File: config.mk
export PLATFORM = ihp-sg13g2
export DESIGN_NAME = param_hs_fifo
export DESIGN_NICKNAME = d
export VERILOG_FILES = /design/src/rtl/param_hs_fifo_pkg.sv /design/src/rtl/param_hs_fifo.sv
export SDC_FILE = /design/constraint.sdc
export NUM_CORES = 1
export LEC_CHECK = 0
export BUFFER_PORTS_ARGS = -buffer_cell sg13g2_buf_4
export CORE_AREA = 20 20 83 86
export DETAILED_ROUTE_END_ITERATION = 10
export DIE_AREA = 0 0 103 106
export PLACE_DENSITY = 0.57
export SETUP_SLACK_MARGIN = 0.5
export SYNTH_ARGS = -nofsm -noshare
export SYNTH_HDL_FRONTEND = slang
export SYNTH_SLANG_ARGS = --single-unit
File: constraint.sdc
create_clock -name clk -period 2.1 [get_ports clk]
set_input_delay 0.315 -clock clk [delete_from_list [all_inputs] [get_ports clk]]
set_output_delay 0.315 -clock clk [all_outputs]
set_load 0.005 [all_outputs]
File: src/rtl/param_hs_fifo_pkg.sv
// param_hs_fifo_pkg: width derivations and legal-parameter helpers for param_hs_fifo.
// Revision: 1.0
`default_nettype none

package param_hs_fifo_pkg;

  localparam int unsigned NUM_LEGAL_DW = 2;
  localparam logic [NUM_LEGAL_DW-1:0][7:0] LEGAL_DW = {8'd3, 8'd2};

  function automatic int unsigned ptr_width(input int unsigned depth);
    return (depth < 2) ? 1 : $clog2(depth);
  endfunction

  function automatic int unsigned size_width(input int unsigned depth);
    return $clog2(depth + 1);
  endfunction

  function automatic bit is_pow2(input int unsigned value);
    return (value != 0) && ((value & (value - 1)) == 0);
  endfunction

  function automatic bit dw_is_legal(input int unsigned dw);
    bit ok;
    ok = 1'b0;
    for (int i = 0; i < NUM_LEGAL_DW; i++) begin
      if (dw == int'(LEGAL_DW[i])) ok = 1'b1;
    end
    return ok;
  endfunction

endpackage

`default_nettype wire

File: src/rtl/param_hs_fifo.sv
// param_hs_fifo: valid/ready FIFO with register-array storage and first-word fall-through.
// Revision: 1.0
`default_nettype none

module param_hs_fifo
  import param_hs_fifo_pkg::*;
#(
  parameter int unsigned DATA_WIDTH = 2,
  parameter int unsigned DEPTH      = 4
) (
  input  logic                          clk,
  input  logic                          rst_n,
  input  logic [DATA_WIDTH-1:0]         a_data,
  input  logic                          a_vld,
  output logic                          a_rd,
  output logic [DATA_WIDTH-1:0]         b_data,
  output logic                          b_vld,
  input  logic                          b_rd,
  output logic [size_width(DEPTH)-1:0]  size
);

  localparam int unsigned PW = ptr_width(DEPTH);
  localparam int unsigned SW = size_width(DEPTH);

  if (!dw_is_legal(DATA_WIDTH)) begin : g_bad_data_width
    $error("param_hs_fifo: DATA_WIDTH must be 2 or 3");
  end

  if ((DEPTH < 2) || !is_pow2(DEPTH)) begin : g_bad_depth
    $error("param_hs_fifo: DEPTH must be a power of two and at least 2");
  end

  logic [DATA_WIDTH-1:0] mem_q [DEPTH];
  logic [PW-1:0]         wr_ptr_q, wr_ptr_d;
  logic [PW-1:0]         rd_ptr_q, rd_ptr_d;
  logic [SW-1:0]         size_q,   size_d;
  logic                  push, pop;

  // Handshake flags depend only on occupancy, so no input reaches a_rd or b_vld.
  assign a_rd   = (size_q != SW'(DEPTH));
  assign b_vld  = (size_q != '0);
  assign push   = a_vld & a_rd;
  assign pop    = b_vld & b_rd;
  assign b_data = mem_q[rd_ptr_q];
  assign size   = size_q;

  always_comb begin
    wr_ptr_d = wr_ptr_q;
    rd_ptr_d = rd_ptr_q;
    size_d   = size_q;
    if (push) wr_ptr_d = wr_ptr_q + PW'(1);
    if (pop)  rd_ptr_d = rd_ptr_q + PW'(1);
    if (push && !pop)      size_d = size_q + SW'(1);
    else if (pop && !push) size_d = size_q - SW'(1);
  end

  always_ff @(posedge clk or negedge rst_n) begin
    if (!rst_n) begin
      wr_ptr_q <= '0;
      rd_ptr_q <= '0;
      size_q   <= '0;
    end else begin
      wr_ptr_q <= wr_ptr_d;
      rd_ptr_q <= rd_ptr_d;
      size_q   <= size_d;
    end
  end

  // Storage is deliberately left out of reset; only the pointers define validity.
  always_ff @(posedge clk) begin
    if (push) mem_q[wr_ptr_q] <= a_data;
  end

endmodule

`default_nettype wire

==> key figures, run 1 <==
Outcome
  – Status: complete, no violations

Worst setup path
  – Worst Setup Start Kind: flip-flop
  – Crit path buf inv count: 1
  – Setup crit end kind: output pin
  – R2R setup slack: 1.14 ns
  – RR Endpoint: mem_q[2][1]
  – Delay of the slowest critical-path stage: 0.27 ns
  – Req. time, crit path: 1.78 ns
  – Cell Chain, Critical Path: mux4_1 -> buf_4
  – Worst R2R Path Depth: 4
  – Worst path slowest cell: dfrbpq_1
  – WS Path Type: flip-flop to output pin
  – Critical path arrival: 0.79 ns
  – Crit Reg-Reg Startpoint: size[0]
  – Crit path max fanout: 4
  – Top Family by Delay on Critical Path: flip-flops

Power and ir drop
  – Cell Pwr Density: 712 nW/µm²
  – Power Total: 1.13 mW
  – Pleak: 145 nW
  – Max VDD drop: 4.80 mV

Die
  – Die ar.: 10,900 µm²
  – Die Wd: 103 µm
  – Initial core utilization: 0.348
  – Tap Cells: 0
  – Chip height: 106 µm
  – Core area: 3770 µm²
  – FP Rows: 16
  – I/O pin count: 13

CTS
  – # hold bufs at CTS: 0
  – Reg clk slew, reported paths: 0.05 ns
  – TritonCTS Buffers: 5
  – H-tree depth: 2
  – CTS tree: done
  – Clk root buf: buf_2
  – Post-CTS Setup Repair Bufs: 0
  – Max clock buf depth: 2
  – Clock Sink Count: 15
  – Clock Latency Late Sink: 0.18 ns
  – Post-CTS sizing: 0

Yosys
  – Cell Area, Synth: 1310 µm²
  – Synth warn: 1
  – Mean Syn Cell Area: 21.9 µm²
  – Yosys cell types: 22
  – Main flop type after synthesis: dfrbpq_1
  – Seq/Total Area, Yosys: 0.560
  – Yosys reg bits: 15
  – Cell count after synthesis: 60

Timing
  – Tightest Pin Transition: 0.184 ns
  – Slew Limit Fails: 0
  – Final Critical Period: 1.10 ns
  – Post-Route Setup TNS: 0 ns
  – Final Hold Viols: 0
  – Final setup skew: 0.00556 ns
  – Final setup viols: 0
  – Final hold slack: 0.313 ns
  – Achievable frequency: 906 MHz
  – Slew Limit Headroom: 0.927
  – Final Cycle Share: 0.525
  – RSZ-0062 raised after global routing: no
  – Max-fanout violation count: 0

GRT
  – Total grt overflow: 0
  – Largest net degree at the start of global routing: 9
  – Initial antenna violation count: 0
  – First-pass GRT wire length: 3.11 mm
  – Vias in the first global route: 532
  – Total track usage: 0.0289

Hold path
  – Worst hold start: wr_ptr_q[0]
  – Hold Path Class: flip-flop to flip-flop
  – Hold EP: wr_ptr_q[0]
  – Hold Path Depth: 1

Cells and area
  – Number of diodes: 0
  – Share of cells above drive strength 1: 0.259
  – Post-layout nets: 92
  – Layout overhead on the synthesized area: 21.0%

Placement
  – Final estimated routing congestion in global placement: 0.471
  – IO Port Bufs: 12
  – HPWL after detailed placement: 1.54 mm

Route
  – Pre-Repair DR Iteration Count: 4
  – ANT nets after route: 0
  – Drt drc: 0
  – Final Routed Wirelength: 1.96 mm
  – Vias: 469
  – Vias per cell: 5.52
  – DR WL/cell: 23.1 µm
  – DR iter-0 viols: 17

Job
  – Max cap viols: 0
[sequential cells by signal, indices dropped and copies added (netlist names)]
register,flops
mem_q,8
rd_ptr_q,2
size,3
wr_ptr_q,2
[metal layers]
metal	vias up	share of wire	track usage	wire, µm
Metal1	263	-	-	-
Metal2	204	0.54	0.0703	1060
Metal3	2	0.46	0.0484	903
Metal4	0	0.00051	0	1
Metal5	-	0	0	0
[layout by cell type (no fill, tap or decap)]
cell       n
tiehi      8
nand3_1    1
dfrbpq_1  15
o21ai_1    2
nand2_1    7
a21oi_1    2
mux4_1     2
nor2_2     1
nand3b_1   1
buf_2      5
nor2_1     2
nand2b_1   2
inv_1      3
or4_1      1
a21oi_2    1
xor2_1     3
mux2_1     7
buf_4     12
and2_1     1
nor3_1     1
xnor2_1    3
mux2_2     2
nor2b_1    2
and2_2     1
[how the worst max path moves through the flow]
stage,startpoint,to,cells past startpoint
finish,rd_ptr_q[0],b_data[0],2
floorplan,size[0],mem_q[2][0],4
global placement,a_vld,mem_q[1][1],5
CTS,rd_ptr_q[0],b_data[0],2
detailed placement,a_vld,mem_q[1][1],5
global route,size[0],b_vld,3
[cell type report]
cell class	count	area, µm²
Clock inverter	1	5.44
Multi-Input combinational cell	42	559
Tie cell	8	58.1
Clock buffer	5	45.4
Inverter	2	10.9
Timing Repair Buffer	12	174
Sequential cell	15	735
Fill cell	233	2190
[synthesized netlist by cell type (3+ instances only)]
library cell,number,area [µm²]
mux2_1,7,127
xor2_1,3,43.5
dfrbpq_1,15,735
xnor2_1,3,43.5
nand2_1,7,50.8
[cells by family (layout without fill, tap and decap cells)]
| logic type | after synthesis | in the layout | synth area share |
|---|---|---|---|
| compound gates | 5 | 5 | 0.0387 |
| xor+xnor | 6 | 6 | 0.0664 |
| buf+inv | 2 | 20 | 0.00830 |
| flops | 15 | 15 | 0.560 |
| mux | 11 | 11 | 0.185 |
| other cells | 1 | 8 | 0.00553 |
| simple gates | 20 | 20 | 0.136 |
[stage by stage]
step	instances	utilization	area [µm²]	setup slack (ns)
after CTS	85	0.421	1590	0.974
after floorplan	67	-	1360	1.21
after detailed placement	79	0.407	1540	1.05
after global routing	85	0.421	1590	0.922
after global placement	79	0.407	1540	1.04
final	85	0.421	1590	0.997
[power by group]
part	internal, mW	switching, mW	total [mW]
Clock	0.0485	0.0643	0.113
Combinational	0.242	0.0986	0.340
Sequential	0.587	0.0903	0.677
Total	0.877	0.253	1.13
Power figures use the tool's default switching activity.
==> run 2, diff against run 1 <==
ABC_AREA = 1   (was not set)
clock period = 1.1 ns   (was 2.1 ns; I/O delays follow)
==> run 2 against run 1 <==
Effect of this change:
- count of clock-buffer cells in the layout up 1
- power up 120%
- die area is the same
- critical path depth up 1
- clock power rose by 110%
- synthesized cell count is 35% higher
- sequential cell count unchanged
- hold slack worse by 0.12 ns
- non-clock buffer count increased by 16
- wire length is 26% higher
- critical path type unchanged
- critical endpoint is now b_data[1]
==> key figures, run 2 <==
Placement
  – Setup WS pre-CTS: 0.196 ns (-0.855 ns)
  – Final estimated routing congestion in global placement: 0.453 (-3.8%)
  – IO Port Bufs: 12 (unchanged)
  – HPWL after detailed placement: 1.67 mm (+8.1%)
  – Placed Area: 1560 µm² (+1.3%)
  – Placed cells: 100 (+27%)

Yosys
  – Main flop type after synthesis: dfrbpq_1
  – Yosys reg bits: 15 (unchanged)
  – Area contributors post-synth: dfrbpq_1, xnor2_1, nand2_1
  – Yosys cell types: 13 (-41%)
  – Cell count after synthesis: 81 (+35%)
  – Synth warn: 1 (unchanged)
  – Post-synth top cells: dfrbpq_1, nand2_1, inv_1
  – Area leader, netlist: dfrbpq_1
  – Mean Syn Cell Area: 16.4 µm² (-25%)
  – Synth top area share: 0.553 (-0.00686)
  – Seq/Total Area, Yosys: 0.553 (-0.00686)
  – Cell Area, Synth: 1330 µm² (+1.2%)

Route
  – DR iter-0 viols: 42 (+25)
  – Routed wl Metal4: 37 µm (+3600%)
  – Metal2 Wirelength: 1.58 mm (+49%)
  – Highest routed layer: Metal4
  – Metal3 wire len: 845 µm (-6.4%)
  – ANT nets after route: 0 (unchanged)
  – Vias: 628 (+34%)
  – Pre-Repair DR Iteration Count: 4 (unchanged)
  – DR WL/cell: 20.0 µm (-13%)
  – Final Routed Wirelength: 2.46 mm (+26%)
  – Vias per cell: 5.11 (-7.5%)
  – Drt drc: 0 (unchanged)

Cells and area
  – Post-route cell area: 1870 µm² (+17%)
  – Most frequent cells in the layout: nand2_2, buf_2, dfrbpq_1
  – Register name with the most flops: mem_q
  – Final core utilization: 0.494 (+0.0736)
  – Max reg flops: 8 (unchanged)
  – Most common cell after layout, fill and taps aside: nand2_2
  – Share of cells above drive strength 1: 0.415 (+0.156)
  – Layout overhead on the synthesized area: 40.4%
  – Number of diodes: 0 (unchanged)
  – Final Non-Filler Cells: 123 (+45%)
  – Post-layout nets: 129 (+40%)

Timing
  – Final Critical Period: 0.926 ns
  – Tightest Pin Transition: 0.151 ns (-0.0335 ns)
  – Max-fanout violation count: 0 (unchanged)
  – Achievable frequency: 1080 MHz
  – RSZ-0062 raised after global routing: yes
  – Post-Route Setup TNS: 0 ns (unchanged)
  – Final setup viols: 0 (unchanged)
  – Final Hold Viols: 0 (unchanged)
  – Final setup skew: 0.00995 ns (+0.00439 ns)
  – Slew Limit Headroom: 0.940 (+0.0134)
  – Slew Limit Fails: 0 (unchanged)
  – Fin worst setup slack: 0.174 ns (-0.823 ns)
  – Final Cycle Share: 0.842

Power and ir drop
  – Cell Pwr Density: 1330 nW/µm² (+86%)
  – Pleak: 130 nW (-10%)
  – Max VDD drop: 9.88 mV (+110%)

CTS
  – Clock Latency Late Sink: 0.19 ns (about the same)
  – TritonCTS Buffers: 5 (unchanged)
  – Clk root buf: buf_2
  – # hold bufs at CTS: 0 (unchanged)
  – H-tree depth: 2 (unchanged)
  – Clock Sink Count: 15 (unchanged)
  – Max clock buf depth: 2 (unchanged)
  – CTS tree: done
  – Reg clk slew, reported paths: 0.06 ns (about the same)

Outcome
  – Status: complete, no violations

Job
  – Max cap viols: 0 (unchanged)

Worst setup path
  – Setup crit end kind: output pin
  – Worst path slowest cell: dfrbpq_2
  – Critical path arrival: 0.76 ns (-0.03 ns)
  – Crit path max fanout: 6 (+2)
  – Worst Setup Start Kind: flip-flop
  – Delay of the slowest critical-path stage: 0.24 ns (-0.03 ns)
  – Req. time, crit path: 0.94 ns (-0.84 ns)
  – WS Path Type: flip-flop to output pin
  – Cell Chain, Critical Path: a21oi_1 -> a22oi_1 -> buf_4
  – R2R setup slack: 0.22 ns (-0.92 ns)

Die
  – Die ar.: 10,900 µm² (unchanged)
  – Initial core utilization: 0.352 (+0.00433)
  – Chip height: 106 µm (unchanged)
  – Die Wd: 103 µm (unchanged)
  – FP Rows: 16 (unchanged)
  – Tap Cells: 0 (unchanged)
  – I/O pin count: 13 (unchanged)
  – Core area: 3770 µm² (unchanged)

Hold path
  – Hold Path Class: input pin to async pin

GRT
  – Total grt overflow: 0 (unchanged)
  – Vias in the first global route: 638 (+20%)
  – Total track usage: 0.0349 (+0.00597)
  – Largest net degree at the start of global routing: 8 (-1)
  – First-pass GRT wire length: 3.86 mm (+24%)
  – Initial antenna violation count: 0 (unchanged)
## run 2: changes by cell type after synthesis, moves of 3 or more
cell	before	now
a21oi_1	2	6
inv_1	2	11
mux2_1	7	0
nand2_1	7	15
nand2_2	0	6
nand3_1	1	5
o21ai_1	2	8
xnor2_1	3	8
xor2_1	3	0
## run 2: cell families after synthesis
kind of cell,synth area share
compound gates,0.112
simple gates,0.197
flops,0.553
buf+inv,0.0451
other cells,0.00546
xor+xnor,0.0874
## run 2: stage by stage
| step | power [mW] | hold slack (ns) |
|---|---|---|
| 6_report | 2.47 | 0.190 |
| 5_1_grt | 2.61 | 0.178 |
| 4_1_cts | 2.35 | 0.190 |
| 3_5_place_dp | 1.91 | 0.275 |
| 3_3_place_gp | 1.91 | 0.283 |
| 2_1_floorplan | 1.63 | 0.260 |
## run 2: layer usage
layer | up-vias | global-route usage
Metal1 | 347 | -
Metal2 | 273 | 0.104
Metal3 | 8 | 0.0444
Metal4 | 0 | 0
Metal5 | - | 0
## run 2: power breakdown
| part | switching [mW] | total, mW | internal, mW |
|---|---|---|---|
| clock network | 0.131 | 0.234 | 0.103 |
| logic | 0.424 | 0.974 | 0.549 |
| registers | 0.142 | 1.27 | 1.12 |
## run 2: worst paths after layout
path                        startpoint     endpoint  cells past startpoint
setup / recovery           rd_ptr_q[0]    b_data[1]                      3
hold / removal                   rst_n      size[2]                      1
setup reg to reg               size[0]      size[0]                      6
hold reg to reg            wr_ptr_q[0]  wr_ptr_q[0]                      1
max in group asynchronous        rst_n  rd_ptr_q[1]                      1
min in group clk             a_data[0]  mem_q[2][0]                      3
## run 2: what timing repair did
action | 4_1_cts | 5_1_grt
endpoints found under the hold margin | 0 | 0
pin swaps | 15 | 15
setup buffers | 11 | 5
gates resized for setup | 17 | 11
endpoints found under the setup margin | 22 | 22
## run 2: final cells by class
type / count / area (µm²)
clock buffer: 6 / 52.6
clock inverter: 1 / 5.44
fill: 229 / 1910
inverter: 11 / 68.9
multi-input combinational: 54 / 570
sequential: 15 / 742
tie: 8 / 58.1
timing repair buffer: 28 / 368
## run 2: critical path: cells and delay by family (launching register included)
family | cells | cell delay [ns]
compound gates | 2 | 0.22
buf+inv | 1 | 0.13
flops | 1 | 0.24
==> run 3, diff against run 2 <==
PLACE_DENSITY = 0.59   (was 0.57)
clock period = 0.8 ns   (was 1.1 ns; I/O delays follow)
==> run 3 against run 2 <==
Effect of this change:
- the run now ends with negative setup slack unresolved
- sequential share of layout area up 2.4 points
- via count down 4.0%
- register-to-register slack lost 0.29 ns
- final cell count shrank 3.3%
- clock skew is 0.0027 ns lower
- die area did not move
- largest power group unchanged
- highest routed layer unchanged
==> key figures, run 3 (same netlist as run 2, synthesis figures left out) <==
GRT
  – Total track usage: 0.0345 (-0.000385)
  – Total grt overflow: 0 (unchanged)
  – First-pass GRT wire length: 3.83 mm (-0.75%)
  – Largest net degree at the start of global routing: 8 (unchanged)
  – Initial antenna violation count: 0 (unchanged)
  – Vias in the first global route: 612 (-4.1%)

Cells and area
  – Post-route cell area: 1760 µm² (-5.6%)
  – Fillers: 235 (+2.6%)
  – Register name with the most flops: mem_q
  – Number of diodes: 0 (unchanged)
  – Multi-input gate area: 570 µm² (unchanged)
  – Layout overhead on the synthesized area: 32.5%
  – Final Non-Filler Cells: 119 (-3.3%)
  – Max reg flops: 8 (unchanged)
  – Post-layout nets: 125 (-3.1%)
  – Final core utilization: 0.466 (-0.0279)
  – Most frequent cells in the layout: nand2_2, buf_1, buf_4
  – Storage cell area: 742 µm² (unchanged)
  – Share of cells above drive strength 1: 0.361 (-0.0533)

Power and ir drop
  – Switching share of total power: 0.287 (+0.00477)
  – Internal power: 2.24 mW (+26%)
  – Max VDD drop: 13.6 mV (+38%)
  – Seq pwr share: 0.554 (+0.042)
  – Power Total: 3.15 mW (+27%)
  – Comb pwr share: 0.346 (-0.048)
  – Clk pwr share: 0.100 (+0.005)
  – Pleak: 134 nW (+3.3%)
  – Cell Pwr Density: 1790 nW/µm² (+35%)
  – NetSw: 0.903 mW (+29%)

Die
  – Tap Cells: 0 (unchanged)
  – Initial core utilization: 0.352 (unchanged)
  – Die Wd: 103 µm (unchanged)
  – Chip height: 106 µm (unchanged)
  – Die ar.: 10,900 µm² (unchanged)
  – FP Rows: 16 (unchanged)
  – Core area: 3770 µm² (unchanged)
  – I/O pin count: 13 (unchanged)

Route
  – Pre-Repair DR Iteration Count: 4 (unchanged)
  – Drt drc: 0 (unchanged)
  – ANT nets after route: 0 (unchanged)
  – Final Routed Wirelength: 2.35 mm (-4.5%)
  – Vias per cell: 5.07 (-0.75%)
  – Vias: 603 (-4.0%)
  – DR WL/cell: 19.7 µm (-1.3%)
  – DR iter-0 viols: 28 (-33%)

Timing
  – Slew Limit Headroom: 0.941 (about the same)
  – Final setup skew: 0.00729 ns (-0.00267 ns)
  – Slew Limit Fails: 0 (unchanged)
  – Final Cycle Share: 1.09
  – Final Critical Period: 0.871 ns
  – Achievable frequency: 1150 MHz
  – Max-fanout violation count: 0 (unchanged)
  – Final setup viols: 13 (+13)
  – Tightest Pin Transition: 0.149 ns (-0.00169 ns)
  – RSZ-0062 raised after global routing: yes
  – Fin worst setup slack: -0.0710 ns (-0.245 ns)
  – Final hold slack: 0.151 ns (-0.0393 ns)
  – Final Hold Viols: 0 (unchanged)

Placement
  – Placed Area: 1640 µm² (+5.6%)
  – IO Port Bufs: 12 (unchanged)
  – Final estimated routing congestion in global placement: 0.468 (+3.2%)
  – HPWL after detailed placement: 1.75 mm (+4.6%)
  – Placed cells: 107 (+7.0%)

CTS
  – CTS tree: done
  – # hold bufs at CTS: 0 (unchanged)
  – Reg clk slew, reported paths: 0.05 ns (about the same)
  – Clk root buf: buf_2
  – TritonCTS Buffers: 5 (unchanged)
  – Clock Latency Late Sink: 0.18 ns (about the same)
  – H-tree depth: 2 (unchanged)
  – Max clock buf depth: 2 (unchanged)
  – Clock Sink Count: 15 (unchanged)

Job
  – Max cap viols: 0 (unchanged)

Worst setup path
  – WS Path Type: flip-flop to flip-flop
  – Top Family by Delay on Critical Path: simple AND/OR/NAND/NOR gates
  – Worst path slowest cell: dfrbpq_2
  – Req. time, crit path: 0.86 ns (-0.08 ns)
  – Cell Chain, Critical Path: nor2_2 -> a21oi_2 -> buf_1 -> nand3b_1 -> nand2_2 -> xnor2_1
  – Setup crit end kind: flip-flop
  – Crit path buf inv count: 1 (unchanged)
  – Delay of the slowest critical-path stage: 0.20 ns (-0.04 ns)
  – Critical path arrival: 0.93 ns (+0.17 ns)
  – Worst Setup Start Kind: flip-flop
  – Crit path max fanout: 5 (-1)

Outcome
  – Status: complete, but fails checks
  – Failing checks: negative setup slack

Hold path
  – Hold Path Class: input pin to async pin
## run 3: area by class of cell
type	count	share of cell area
multi-input cells	54	0.324
tie cells	8	0.0330
flip-flops and latches	15	0.422
clock buffers	6	0.0299
clock inverters	1	0.00309
repair buffers	24	0.149
inverters	11	0.0392
## run 3: routing by layer
layer   vias to the layer above  track usage  routed length, µm
Metal4                        0            0                 11
Metal1                      339            -                  -
Metal3                        5       0.0448                816
Metal2                      259        0.102               1520
Metal5                        -            0                  0
## run 3: power by group through the flow
stage / Combinational, mW / Clock, mW / Sequential, mW
after global routing: 1.23 / 0.352 / 1.78
final: 1.09 / 0.313 / 1.74
after global placement: 1.01 / 0 / 1.75
after CTS: 1.06 / 0.320 / 1.74
after detailed placement: 1.02 / 0 / 1.75
after floorplan: 0.591 / 0 / 1.72
## run 3: stage by stage
stage | setup slack (ns) | TNS (ns)
final | -0.0710 | -0.302
after CTS | -0.0491 | -0.177
after detailed placement | -0.0340 | -0.0936
after global routing | -0.129 | -1.66
after global placement | -0.0274 | -0.0646
after floorplan | 0.0229 | 0
## run 3: final timing paths
path	start	to	slack [ns]	cells after the start
worst min-delay path	rst_n	size[1]	0.15	1
max in group asynchronous	rst_n	size[2]	0.62	1
min in group clk	a_data[1]	mem_q[3][1]	0.17	3
worst min register to register	wr_ptr_q[0]	wr_ptr_q[0]	0.29	1
worst max-delay path	size[0]	size[2]	-0.07	6
worst max register to register	size[0]	size[2]	-0.07	6
## run 3: worst reg2reg max path: cells and delay by family (launching register included)
kind            cells  stage delay, ns
compound gates      1            0.12
flops               1            0.20
simple gates        3            0.24
xor+xnor            1            0.10
buf+inv             1            0.10
## run 3: timing repair
item | 4_1_cts | 5_1_grt
resized for setup | 3 | 3
setup buffers | 2 | 3
pin swaps | 6 | 7
endpoints found under the setup margin | 22 | 22
